`src/rtl/mul8_pkg.sv`:
```
// Shared types and constants for the sequential 8x8 shift-add multiplier.
package mul8_pkg;

    localparam int OP_W   = 8;
    localparam int PROD_W = 16;
    localparam int STEPS  = 8;
    localparam int CNT_W  = 3;

    localparam logic [CNT_W-1:0] LAST_STEP = CNT_W'(STEPS - 1);

    typedef enum logic [1:0] {
        IDLE = 2'd0,
        BUSY = 2'd1,
        DONE = 2'd2
    } state_e;

endpackage

```
`src/rtl/csa8.sv`:
```
// 8-bit carry-select adder: ripple low nibble, precomputed high nibble for both carries.
module csa8 (
    input  logic [7:0] a,
    input  logic [7:0] b,
    input  logic       cin,
    output logic [7:0] sum,
    output logic       cout
);

    logic [4:0] lo;
    logic [4:0] hi0;
    logic [4:0] hi1;

    assign lo  = {1'b0, a[3:0]} + {1'b0, b[3:0]} + {4'b0000, cin};
    assign hi0 = {1'b0, a[7:4]} + {1'b0, b[7:4]};
    assign hi1 = {1'b0, a[7:4]} + {1'b0, b[7:4]} + 5'd1;

    assign sum  = {(lo[4] ? hi1[3:0] : hi0[3:0]), lo[3:0]};
    assign cout = lo[4] ? hi1[4] : hi0[4];

endmodule

```
`src/rtl/mul8_seq.sv`:
```
// Sequential unsigned 8x8->16 multiplier, one partial-product add per cycle on csa8,
// with valid/ready handshakes on operand and result sides.
//
// state | meaning
// IDLE  | waiting for an operand pair, in_ready high
// BUSY  | eight shift-add steps in progress
// DONE  | product presented, waiting for out_ready
module mul8_seq
    import mul8_pkg::*;
(
    input  logic              clk,
    input  logic              rst_n,
    input  logic              in_valid,
    output logic              in_ready,
    input  logic [OP_W-1:0]   a,
    input  logic [OP_W-1:0]   b,
    output logic              out_valid,
    input  logic              out_ready,
    output logic [PROD_W-1:0] product
);

    state_e              state_q;
    logic [OP_W-1:0]     mcand_q;
    logic [OP_W-1:0]     acc_hi_q;
    logic [OP_W-1:0]     acc_lo_q;
    logic [CNT_W-1:0]    count_q;
    logic                in_ready_q;
    logic                out_valid_q;
    logic [PROD_W-1:0]   product_q;

    logic [OP_W-1:0]     addend;
    logic [OP_W-1:0]     sum;
    logic                cout;
    logic [PROD_W-1:0]   acc_d;

    assign addend = acc_lo_q[0] ? mcand_q : '0;

    csa8 u_csa8 (
        .a    (acc_hi_q),
        .b    (addend),
        .cin  (1'b0),
        .sum  (sum),
        .cout (cout)
    );

    // Adder carry enters at the MSB so the 17-bit partial sum is never truncated.
    assign acc_d = {cout, sum, acc_lo_q[OP_W-1:1]};

    always_ff @(posedge clk or negedge rst_n) begin
        if (!rst_n) begin
            state_q     <= IDLE;
            mcand_q     <= '0;
            acc_hi_q    <= '0;
            acc_lo_q    <= '0;
            count_q     <= '0;
            in_ready_q  <= 1'b1;
            out_valid_q <= 1'b0;
            product_q   <= '0;
        end else begin
            case (state_q)
                IDLE: begin
                    if (in_valid && in_ready_q) begin
                        mcand_q    <= a;
                        acc_lo_q   <= b;
                        acc_hi_q   <= '0;
                        count_q    <= '0;
                        in_ready_q <= 1'b0;
                        state_q    <= BUSY;
                    end
                end
                BUSY: begin
                    {acc_hi_q, acc_lo_q} <= acc_d;
                    count_q              <= count_q + 1'b1;
                    if (count_q == LAST_STEP) begin
                        product_q   <= acc_d;
                        out_valid_q <= 1'b1;
                        state_q     <= DONE;
                    end
                end
                DONE: begin
                    if (out_valid_q && out_ready) begin
                        out_valid_q <= 1'b0;
                        in_ready_q  <= 1'b1;
                        state_q     <= IDLE;
                    end
                end
                default: begin
                    out_valid_q <= 1'b0;
                    in_ready_q  <= 1'b1;
                    state_q     <= IDLE;
                end
            endcase
        end
    end

    assign in_ready  = in_ready_q;
    assign out_valid = out_valid_q;
    assign product   = product_q;

endmodule

```
`config.mk`:
```
export PLATFORM = asap7
export DESIGN_NAME = mul8_seq
export DESIGN_NICKNAME = d
export VERILOG_FILES = /design/src/rtl/mul8_pkg.sv /design/src/rtl/csa8.sv /design/src/rtl/mul8_seq.sv
export SDC_FILE = /design/constraint.sdc
export NUM_CORES = 1
export LEC_CHECK = 0
export ABC_AREA = 1
export BUFFER_PORTS_ARGS = -buffer_cell BUFx2_ASAP7_75t_R
export CORE_ASPECT_RATIO = 0.9
export CORE_UTILIZATION = 41
export CORNER = BC
export DETAILED_ROUTE_END_ITERATION = 10
export PLACE_DENSITY = 0.68
export RECOVER_POWER = 25
export SLEW_MARGIN = 20
export SYNTH_ARGS = -nofsm -noshare
export SYNTH_HDL_FRONTEND = slang
export SYNTH_SLANG_ARGS = --single-unit
export TNS_END_PERCENT = 10
```
`constraint.sdc`:
```
# times in ps, capacitances in fF
create_clock -name clk -period 226 [get_ports clk]
set_clock_uncertainty 5 [all_clocks]
set_input_delay 67.8 -clock clk [delete_from_list [all_inputs] [get_ports clk]]
set_output_delay 67.8 -clock clk [all_outputs]
set_load 1 [all_outputs]
```
==> results of run 1 <==
## flip-flops by register name (all words and copies together) (netlist names)
signal,flops
product,16
count_q,3
out_valid,1
acc_hi_q,8
in_ready,1
mcand_q,8
acc_lo_q,8
state_q,2
## stage by stage
| stage | hold WS [ps] | setup TNS [ps] |
|---|---|---|
| floorplan | 33.68 | -135.4 |
| global placement | 35.80 | -29.50 |
| detailed placement | 35.39 | -61.97 |
| CTS | 27.85 | -111.7 |
| global route | 25.78 | -201.1 |
| finish | 26.13 | -101.9 |
## cell usage after synthesis
library cell | n | share of area [%]
AO21x1 | 42 | 10
OA211x2 | 1 | 0.32
NOR3x1 | 3 | 1.3
DFFASRHQNx1 | 47 | 48
NAND2x2 | 3 | 1.2
AOI21x1 | 6 | 1.9
BUFx3 | 3 | 0.71
AO22x1 | 1 | 0.36
FAx1 | 3 | 1.7
OA21x2 | 2 | 0.56
OAI21x1 | 9 | 2.9
XNOR2x1 | 1 | 0.48
XOR2x2 | 7 | 3.1
NAND2x1 | 8 | 1.9
NAND3x1 | 1 | 0.44
BUFx12f | 1 | 0.71
TIEHIx1 | 1 | 0.12
NOR2x2 | 3 | 1.2
BUFx2 | 4 | 0.79
XNOR2x2 | 2 | 0.87
AO32x1 | 4 | 1.3
INVx2 | 3 | 0.48
OR3x1 | 1 | 0.24
NOR2x1 | 44 | 10
INVx1 | 41 | 4.9
OAI22x1 | 3 | 1.2
AND3x1 | 5 | 1.2
INVx4 | 1 | 0.24
AND2x2 | 5 | 1.2
## timing repair
item	in CTS	in global routing
setup endpoints to repair	9	10
gates resized for setup	2	0
setup buffers	0	1
hold endpoints to repair	0	0
pin swaps	1	1
## power breakdown
part	internal (mW)	switching, mW	leakage [nW]
sequential	0.497	0.122	5.24
combinational	0.436	0.471	14.9
clock	0.0420	0.114	0.446
total	0.974	0.707	20.6
## worst reg2reg max path, delay by kind of cell, from the launching register on
family / cells / stage delay, ps
DFF: 1 / 61
AOI/OAI and AO/OA: 4 / 50
buffers and inverters: 3 / 47
and+or+nand+nor: 4 / 43
adders and majority gates: 1 / 21
## layer usage
| metal | routed length [um] | vias up | track usage (%) |
|---|---|---|---|
| M1 | - | 953 | - |
| M2 | 265 | 1292 | 14.29 |
| M3 | 264 | 118 | 10.51 |
| M4 | 45 | 26 | 1.722 |
| M5 | 25 | 0 | 2.278 |
| M6 | 0 | 0 | 0 |
| M7 | 0 | - | 0 |
## area by class of cell
class,instances,area (um2),area share [%]
clock buffer,5,0.3645,0.8067
clock inverter,3,0.2916,0.6454
inverter,45,2.056,4.550
multi-input combinational,154,16.21,35.88
sequential,47,17.82,39.43
tap,64,1.866,4.130
tie,47,2.056,4.550
timing repair buffer,58,4.520,10.00
## cells by family (layout without fill, tap and decap cells)
family | count (synthesis) | in the layout
and+or+nand+nor | 73 | 73
AOI/OAI and AO/OA | 68 | 68
buffers and inverters | 53 | 111
DFF | 47 | 47
xor gates and xnor gates | 10 | 10
adders and majority gates | 3 | 3
other | 1 | 47
## cells in the final DEF, fill, tap and decap left out, drive strengths merged, types with 2 or more instances in the layout
master and instances:
BUF 63, INV 48, DFFASRHQN 47, TIEHI 47, NOR2 47, AO21 42
NAND2 11, OAI21 9, XOR2 7, AOI21 6, AND2 5, AND3 5
AO32 4, NOR3 3, OAI22 3, FA 3, XNOR2 3, OA21 2
## worst max path at each step
| stage | from | endpoint | slack [ps] | cells after the start |
|---|---|---|---|---|
| 2_1_floorplan | acc_lo_q[0] | acc_hi_q[6] | -20 | 12 |
| 3_3_place_gp | acc_lo_q[0] | acc_hi_q[6] | -6 | 11 |
| 3_5_place_dp | acc_lo_q[0] | acc_hi_q[6] | -10 | 11 |
| 4_1_cts | acc_lo_q[0] | acc_hi_q[7] | -16 | 12 |
| 5_1_grt | acc_lo_q[0] | acc_hi_q[7] | -26 | 12 |
| 6_report | acc_lo_q[0] | acc_hi_q[7] | -14 | 12 |
==> results.py, run 1 <==
metrics = {
    "outcome": {
        "status": "complete, but fails checks",
        "violations": "negative setup slack",
    },
    "sta": {
        "drv_slew": 0,
        "setup_violations": 9,
        "fin_crit_sh_pct": 106.3,
        "finalHoldViolCount": 0,
        "rsz0062_at_grt": "yes",
        "fmax_ghz": 4.164,
        "fin_ws_ps": -14.17,
        "tightestPinTransition_ps": 84.29,
        "period_needed_ps": 240.2,
        "relSlewSlack_pct": 73.66,
    },
    "pwr": {
        "power_mw": 1.682,
        "ir_drop_v": 0.007478,
        "powerDensity_nw_per_um2": 37220,
        "leakage_nw": 20.58,
    },
    "drt": {
        "antenna_left": 0,
        "drc_errors": 0,
        "vias": 2389,
        "drt_first_pass_iters": 3,
        "wirelength_um": 602,
        "drt-vias-per-instance": 5.648,
        "wl_per_cell_um": 1.423,
        "drt_iter0_drc": 64,
    },
    "clocking": {
        "cts.sinks": 47,
        "cts_tree": "done",
        "hold_buffers": 0,
        "cts_made_buffers": 5,
        "clock-root-buffer": "BUFx2",
        "cts_max_level": 2,
        "cts.reportedPaths.clkPinSlew_ps": 35,
        "clk_path_buf_depth": 2,
        "clkLatencyLatePin_ps": 44,
    },
    "floorplanning": {
        "start_util_pct": 42.83,
        "ios": 38,
        "rows": 32,
        "die_y_um": 10.98,
        "core_um2": 85.85,
        "die_w_um": 11.98,
        "dieArea_um2": 131.6,
    },
    "setup_path": {
        "r2r-start": "acc_lo_q[0]",
        "rr_worst_depth": 12,
        "worst_setup_path_end_kind": "flip-flop",
        "ff2ff_setup_slack_ps": -14,
        "timing.rr.end": "acc_hi_q[7]",
        "path_class": "flip-flop to flip-flop",
        "critPathLaunchType": "flip-flop",
        "worst_path_max_delay_cell": "DFFASRHQNx1",
        "crit_fanout": 4,
        "path_buf_inv": 3,
        "slowest_delay_ps": 61,
        "worstPathRequired_ps": 249,
        "cp_top_family": "flip-flops",
        "worstPathCellList": "INVx2, NAND2x2, FAx1, INVx1, NAND2x1, OAI21x1, AOI21x1, NAND2x2, BUFx3, NOR3x1, AOI21x1, OAI21x1",
        "arrival_ps": 263,
    },
    "global_routing": {
        "overflow": 0,
        "grt_start_max_net_pins": 26,
        "grt_pass1_vias": 2154,
        "grtUsageTotal_pct": 5.836,
        "grt_pass1_wl_um": 1006,
    },
    "hold_path": {
        "hold_class": "primary input to asynchronous set/reset pin",
    },
    "layout": {
        "antennaDiodeCount": 0,
        "fin_cells": 423,
        "fin_nets": 381,
        "area_delta_synth_final_pct": 22.88,
        "fillers": 487,
        "drive_above_1_share_pct": 26.74,
        "final_util_pct": 52.63,
        "stdcell_area_um2": 45.18,
    },
    "synthesis": {
        "synthSimpleGateAreaFrac_pct": 19.11,
        "synth_comb_area_leader": "simple AND/OR/NAND/NOR gates",
        "netlist_area_um2": 36.77,
        "syn_avg_cell_area_um2": 0.1442,
        "yosys_warnings": 1,
        "netlist_instances": 255,
        "ys_seq_elements": 47,
        "synth_fa_ha_area_share_pct": 1.665,
        "synth-compound-area-share_pct": 18.44,
        "synthXorXnorAreaFrac_pct": 4.401,
        "yosysUniqueCellTypes": 29,
        "yosysSeqAreaShare_pct": 48.45,
    },
    "place": {
        "dp_hpwl_um": 480.2,
        "placed_area_um2": 44.34,
        "dp_worst_setup_slack_ps": -9.573,
        "routabilityCongestion": 0.5333,
        "io_buffers": 37,
        "place_inst": 414,
    },
    "flow_run": {
        "max_cap_violations": 0,
    },
}
No activity file was read; power rests on OpenSTA's default activity.
==> inputs of run 2 (changes only) <==
Settings changed: CELL_PAD_IN_SITES_DETAIL_PLACEMENT from default to 0, CELL_PAD_IN_SITES_GLOBAL_PLACEMENT from default to 1, PLACE_DENSITY 0.68 to 0.8.
==> run 2 against run 1 <==
The run still ends with negative setup slack unresolved. Largest power group unchanged. Total power down 1.3%. Final cell count unchanged. Register-to-register slack worse by 2 ps. Critical endpoint is now product[11].
==> results.py, run 2 (synthesized netlist as in run 1, its figures left out) <==
metrics = {
    "setup_path": {
        "critPathLaunchType": "flip-flop",
        "cp_top_family": "flip-flops",
        "ff2ff_setup_slack_ps": -16,
        "rr_worst_depth": 11,
        "arrival_ps": 266,
        "r2r-start": "acc_lo_q[0]",
        "path_buf_inv": 3,
        "timing.rr.end": "product[11]",
        "worst_path_max_delay_cell": "DFFASRHQNx1",
        "crit_fanout": 4,
        "slowest_delay_ps": 61,
        "worstPathRequired_ps": 250,
        "worstPathCellList": "INVx2, NAND2x2, FAx1, INVx1, NAND2x1, OAI21x1, AOI21x1, BUFx3, XNOR2x2, NOR2x1, AO21x1",
        "path_class": "flip-flop to flip-flop",
        "worst_setup_path_end_kind": "flip-flop",
    },
    "sta": {
        "fmax_ghz": 4.134,
        "finalHoldViolCount": 0,
        "setup_violations": 10,
        "rsz0062_at_grt": "yes",
        "fin_ws_ps": -15.87,
        "period_needed_ps": 241.9,
        "relSlewSlack_pct": 73.19,
        "tightestPinTransition_ps": 85.78,
        "fin_crit_sh_pct": 107.0,
        "drv_slew": 0,
    },
    "place": {
        "routabilityCongestion": 0.5245,
        "place_inst": 412,
        "io_buffers": 37,
        "dp_hpwl_um": 478.6,
    },
    "outcome": {
        "status": "complete, but fails checks",
        "violations": "negative setup slack",
    },
    "drt": {
        "wirelength_um": 602,
        "drt-vias-per-instance": 5.551,
        "wl_per_cell_um": 1.423,
        "drt_iter0_drc": 32,
        "antenna_left": 0,
        "drt_first_pass_iters": 4,
        "drc_errors": 0,
        "vias": 2348,
    },
    "flow_run": {
        "max_cap_violations": 0,
    },
    "layout": {
        "largest_register_ffs": 16,
        "fillers": 507,
        "antennaDiodeCount": 0,
        "area_delta_synth_final_pct": 22.72,
        "fin_nets": 381,
        "fin_cells": 423,
        "drive_above_1_share_pct": 26.74,
        "layout_common_cells": "47 x DFFASRHQNx1, 47 x TIEHIx1, 43 x NOR2x1, 43 x BUFx2, 42 x AO21x1",
    },
    "pwr": {
        "powerDensity_nw_per_um2": 36790,
        "power_mw": 1.660,
        "ir_drop_v": 0.008272,
        "leakage_nw": 20.55,
    },
    "global_routing": {
        "grt_start_max_net_pins": 25,
        "overflow": 0,
        "grtUsageTotal_pct": 5.824,
        "grt_pass1_wl_um": 1002,
        "grt_pass1_vias": 2225,
    },
    "clocking": {
        "clkLatencyLatePin_ps": 42,
        "cts_max_level": 2,
        "cts_tree": "done",
        "hold_buffers": 0,
        "cts.sinks": 47,
        "cts.reportedPaths.clkPinSlew_ps": 31,
        "cts_made_buffers": 5,
        "clk_path_buf_depth": 2,
        "clock-root-buffer": "BUFx2",
    },
    "floorplanning": {
        "start_util_pct": 42.83,
        "ios": 38,
        "die_w_um": 11.98,
        "dieArea_um2": 131.6,
        "core_um2": 85.85,
        "die_y_um": 10.98,
        "rows": 32,
    },
    "hold_path": {
        "hold_class": "primary input to asynchronous set/reset pin",
    },
}
==> run 2: cell count changes in the layout (fill, tap and decap cells not counted) <==
cell / delta
INVx3: +2
INVx5: -2
==> run 2: per-layer routing <==
metal / share of wire, % / track usage [%] / wire, um
M4: 8.0 / 1.929 / 48
M2: 42 / 13.50 / 254
M7: 0 / 0 / 0
M5: 3.8 / 1.966 / 23
M6: 0 / 0 / 0
M3: 46 / 11.18 / 276
==> run 2: final cells by class <==
type | count | area, um2 | area share, %
tie cells | 47 | 2.056 | 4.556
clock inverters | 3 | 0.2333 | 0.5170
well taps | 64 | 1.866 | 4.136
multi-input cells | 154 | 16.21 | 35.93
repair buffers | 58 | 4.520 | 10.02
inverters | 45 | 2.056 | 4.556
flip-flops and latches | 47 | 17.82 | 39.48
clock buffers | 5 | 0.3645 | 0.8078
==> run 2: how the worst max path moves through the flow <==
stage,from,to,slack [ps],cells past startpoint
floorplan,acc_lo_q[0],acc_hi_q[6],-20,12
global placement,acc_lo_q[0],acc_hi_q[6],-6,11
detailed placement,acc_lo_q[0],acc_hi_q[6],-11,11
CTS,acc_lo_q[0],product[11],-16,11
global route,acc_lo_q[0],product[11],-25,11
finish,acc_lo_q[0],product[11],-16,11
==> run 2: timing repair <==
action	CTS	global route
setup endpoints to repair	10	10
gates resized for setup	1	1
pin swaps	6	6
setup buffers	1	2
==> run 2: power breakdown <==
part           switching [mW]  internal, mW
clock                   0.107        0.0386
combinational           0.468         0.429
sequential              0.122         0.497
==> run 2: per-stage QoR <==
step           instance area, um2  setup TNS [ps]  worst slack [ps]  util [%]  hold slack, ps
6_report                    45.13          -96.10            -15.87     52.56           22.93
4_1_cts                     44.96          -101.2            -16.25     52.38           26.77
5_1_grt                     45.13          -187.9            -25.25     52.56           24.54
3_3_place_gp                44.22          -30.89            -6.429     51.51           35.78
2_1_floorplan               38.81          -135.4            -19.87         -           33.68
3_5_place_dp                44.22          -58.63            -10.53     51.51           35.94
==> inputs of run 3 (changes only) <==
Settings changed: CTS_BUF_LIST from default to BUFx8_ASAP7_75t_R.
==> run 3 against run 2 <==
Highest routed layer unchanged. The run still ends with negative setup slack unresolved. Design area increased by 1.1%. Core utilization increased by 0.59 points. Clock power increased by 50%. Critical endpoint unchanged. Largest cell class unchanged. Global-route usage about the same. Critical path depth unchanged. Non-clock buffer count unchanged.
==> results.py, run 3 (synthesized netlist as in run 1, its figures left out) <==
metrics = {
    "outcome": {
        "status": "complete, but fails checks",
        "violations": "negative setup slack",
    },
    "pwr": {
        "power_switching_mw": 0.6997,
        "power_mw": 1.735,
        "p_comb_share_pct": 51.6,
        "p_int_mw": 1.036,
        "p_sw_share_pct": 40.32,
        "leakage_nw": 21.10,
        "powerDensity_nw_per_um2": 38030,
        "ir_drop_v": 0.008468,
        "clockPowerShare_pct": 12.6,
        "p_seq_share_pct": 35.8,
    },
    "drt": {
        "drt_first_pass_iters": 3,
        "vias": 2330,
        "wl_m2_um": 250,
        "antenna_left": 0,
        "wl_per_cell_um": 1.414,
        "drt_iter0_drc": 34,
        "drc_errors": 0,
        "wl_m4_um": 51,
        "drt-vias-per-instance": 5.508,
        "wl_m3_um": 275,
        "wirelength_um": 598,
    },
    "floorplanning": {
        "ios": 38,
        "die_y_um": 10.98,
        "core_um2": 85.85,
        "rows": 32,
        "start_util_pct": 42.83,
        "dieArea_um2": 131.6,
        "die_w_um": 11.98,
    },
    "layout": {
        "stdcell_area_um2": 45.64,
        "drive_above_1_share_pct": 26.74,
        "largest_register_ffs": 16,
        "antennaDiodeCount": 0,
        "layout_common_cells": "47 x DFFASRHQNx1, 47 x TIEHIx1, 43 x NOR2x1",
        "area_delta_synth_final_pct": 24.11,
        "final_util_pct": 53.16,
        "fin_cells": 423,
        "fin_nets": 381,
    },
    "setup_path": {
        "worst_path_max_delay_cell": "DFFASRHQNx1",
        "worst_setup_path_end_kind": "flip-flop",
        "timing.rr.end": "product[11]",
        "r2r-start": "acc_lo_q[0]",
        "cp_top_family": "flip-flops",
        "slowest_delay_ps": 57,
        "critPathLaunchType": "flip-flop",
        "path_depth": 11,
        "path_buf_inv": 3,
        "worstPathCellList": "INVx2, NAND2x2, FAx1, INVx1, NAND2x1, OAI21x1, AOI21x1, BUFx3, XNOR2x2, NOR2x1, AO21x1",
        "worstPathRequired_ps": 245,
        "arrival_ps": 257,
        "ff2ff_setup_slack_ps": -12,
        "path_class": "flip-flop to flip-flop",
        "cp-endpoint": "product[11]",
        "crit_fanout": 4,
        "rr_worst_depth": 11,
        "crit_start": "acc_lo_q[0]",
    },
    "sta": {
        "fin_ws_ps": -12.08,
        "drv_slew": 0,
        "setup_violations": 10,
        "rsz0062_at_grt": "yes",
        "fmax_ghz": 4.200,
        "tightestPinTransition_ps": 85.11,
        "fin_crit_sh_pct": 105.3,
        "relSlewSlack_pct": 73.40,
        "period_needed_ps": 238.1,
        "finalHoldViolCount": 0,
    },
    "place": {
        "placed_area_um2": 44.22,
        "place_inst": 412,
        "routabilityCongestion": 0.5245,
        "io_buffers": 37,
        "dp_hpwl_um": 478.6,
        "dp_worst_setup_slack_ps": -10.53,
    },
    "global_routing": {
        "grt_pass1_vias": 2221,
        "grt_pass1_wl_um": 999,
        "overflow": 0,
        "grt_start_max_net_pins": 25,
        "grtUsageTotal_pct": 5.777,
    },
    "clocking": {
        "cts_made_buffers": 5,
        "cts_max_level": 2,
        "cts.sinks": 47,
        "clk_path_buf_depth": 2,
        "cts_tree": "done",
        "clkLatencyLatePin_ps": 37,
        "cts.reportedPaths.clkPinSlew_ps": 14,
        "clock-root-buffer": "BUFx8",
    },
    "hold_path": {
        "hold_class": "primary input to asynchronous set/reset pin",
    },
    "flow_run": {
        "max_cap_violations": 0,
    },
}
-- run 3: changes by cell type in the layout (fill, tap and decap cells not counted) --
| cell | delta |
|---|---|
| BUFx8 | +5 |
| BUFx2 | -5 |
-- run 3: cell type report --
type | count | area (um2)
Clock buffer | 5 | 0.8748
Tap cell | 64 | 1.866
Inverter | 45 | 2.056
Clock inverter | 3 | 0.2333
Sequential cell | 47 | 17.82
Tie cell | 47 | 2.056
Multi-Input combinational cell | 154 | 16.21
Timing Repair Buffer | 58 | 4.520
Fill cell | 501 | 40.21
-- run 3: worst min-delay path by stage --
stage          slack [ps]  startpoint  cells after the start     endpoint
6_report               32       rst_n                      1  acc_hi_q[7]
2_1_floorplan          34   out_valid                      1    out_valid
4_1_cts                36   out_valid                      1    out_valid
3_5_place_dp           36   out_valid                      1    out_valid
5_1_grt                36       rst_n                      1  acc_hi_q[7]
3_3_place_gp           36   out_valid                      1    out_valid
-- run 3: power by group through the flow --
stage               sequential (mW)  clock, mW  combinational (mW)
floorplan                     0.617          0               0.719
global placement              0.628          0               0.879
detailed placement            0.629          0               0.887
CTS                           0.623      0.221               0.893
global route                  0.630      0.229               0.941
finish                        0.621      0.218               0.896
-- run 3: stage by stage --
| stage | hold slack [ps] | setup TNS, ps |
|---|---|---|
| 6_report | 32.07 | -59.62 |
| 5_1_grt | 35.60 | -130.3 |
| 4_1_cts | 36.19 | -62.67 |
| 3_5_place_dp | 35.94 | -58.63 |
| 3_3_place_gp | 35.78 | -30.89 |
| 2_1_floorplan | 33.68 | -135.4 |
-- run 3: repair_timing --
action / CTS / global route
setup buffers: 1 / 2
endpoints found under the hold margin: 0 / 0
gates resized for setup: 1 / 1
pin swaps: 5 / 6
endpoints found under the setup margin: 10 / 10
hold buffers: 0 / 0
-- run 3: routing by layer --
layer | share of wire (%) | GRT usage [%] | up-vias
M3 | 46 | 11.13 | 107
M7 | 0 | 0 | -
M2 | 42 | 13.56 | 1249
M1 | - | - | 952
M6 | 0 | 0 | 0
M4 | 8.5 | 1.840 | 22
M5 | 3.3 | 1.779 | 0
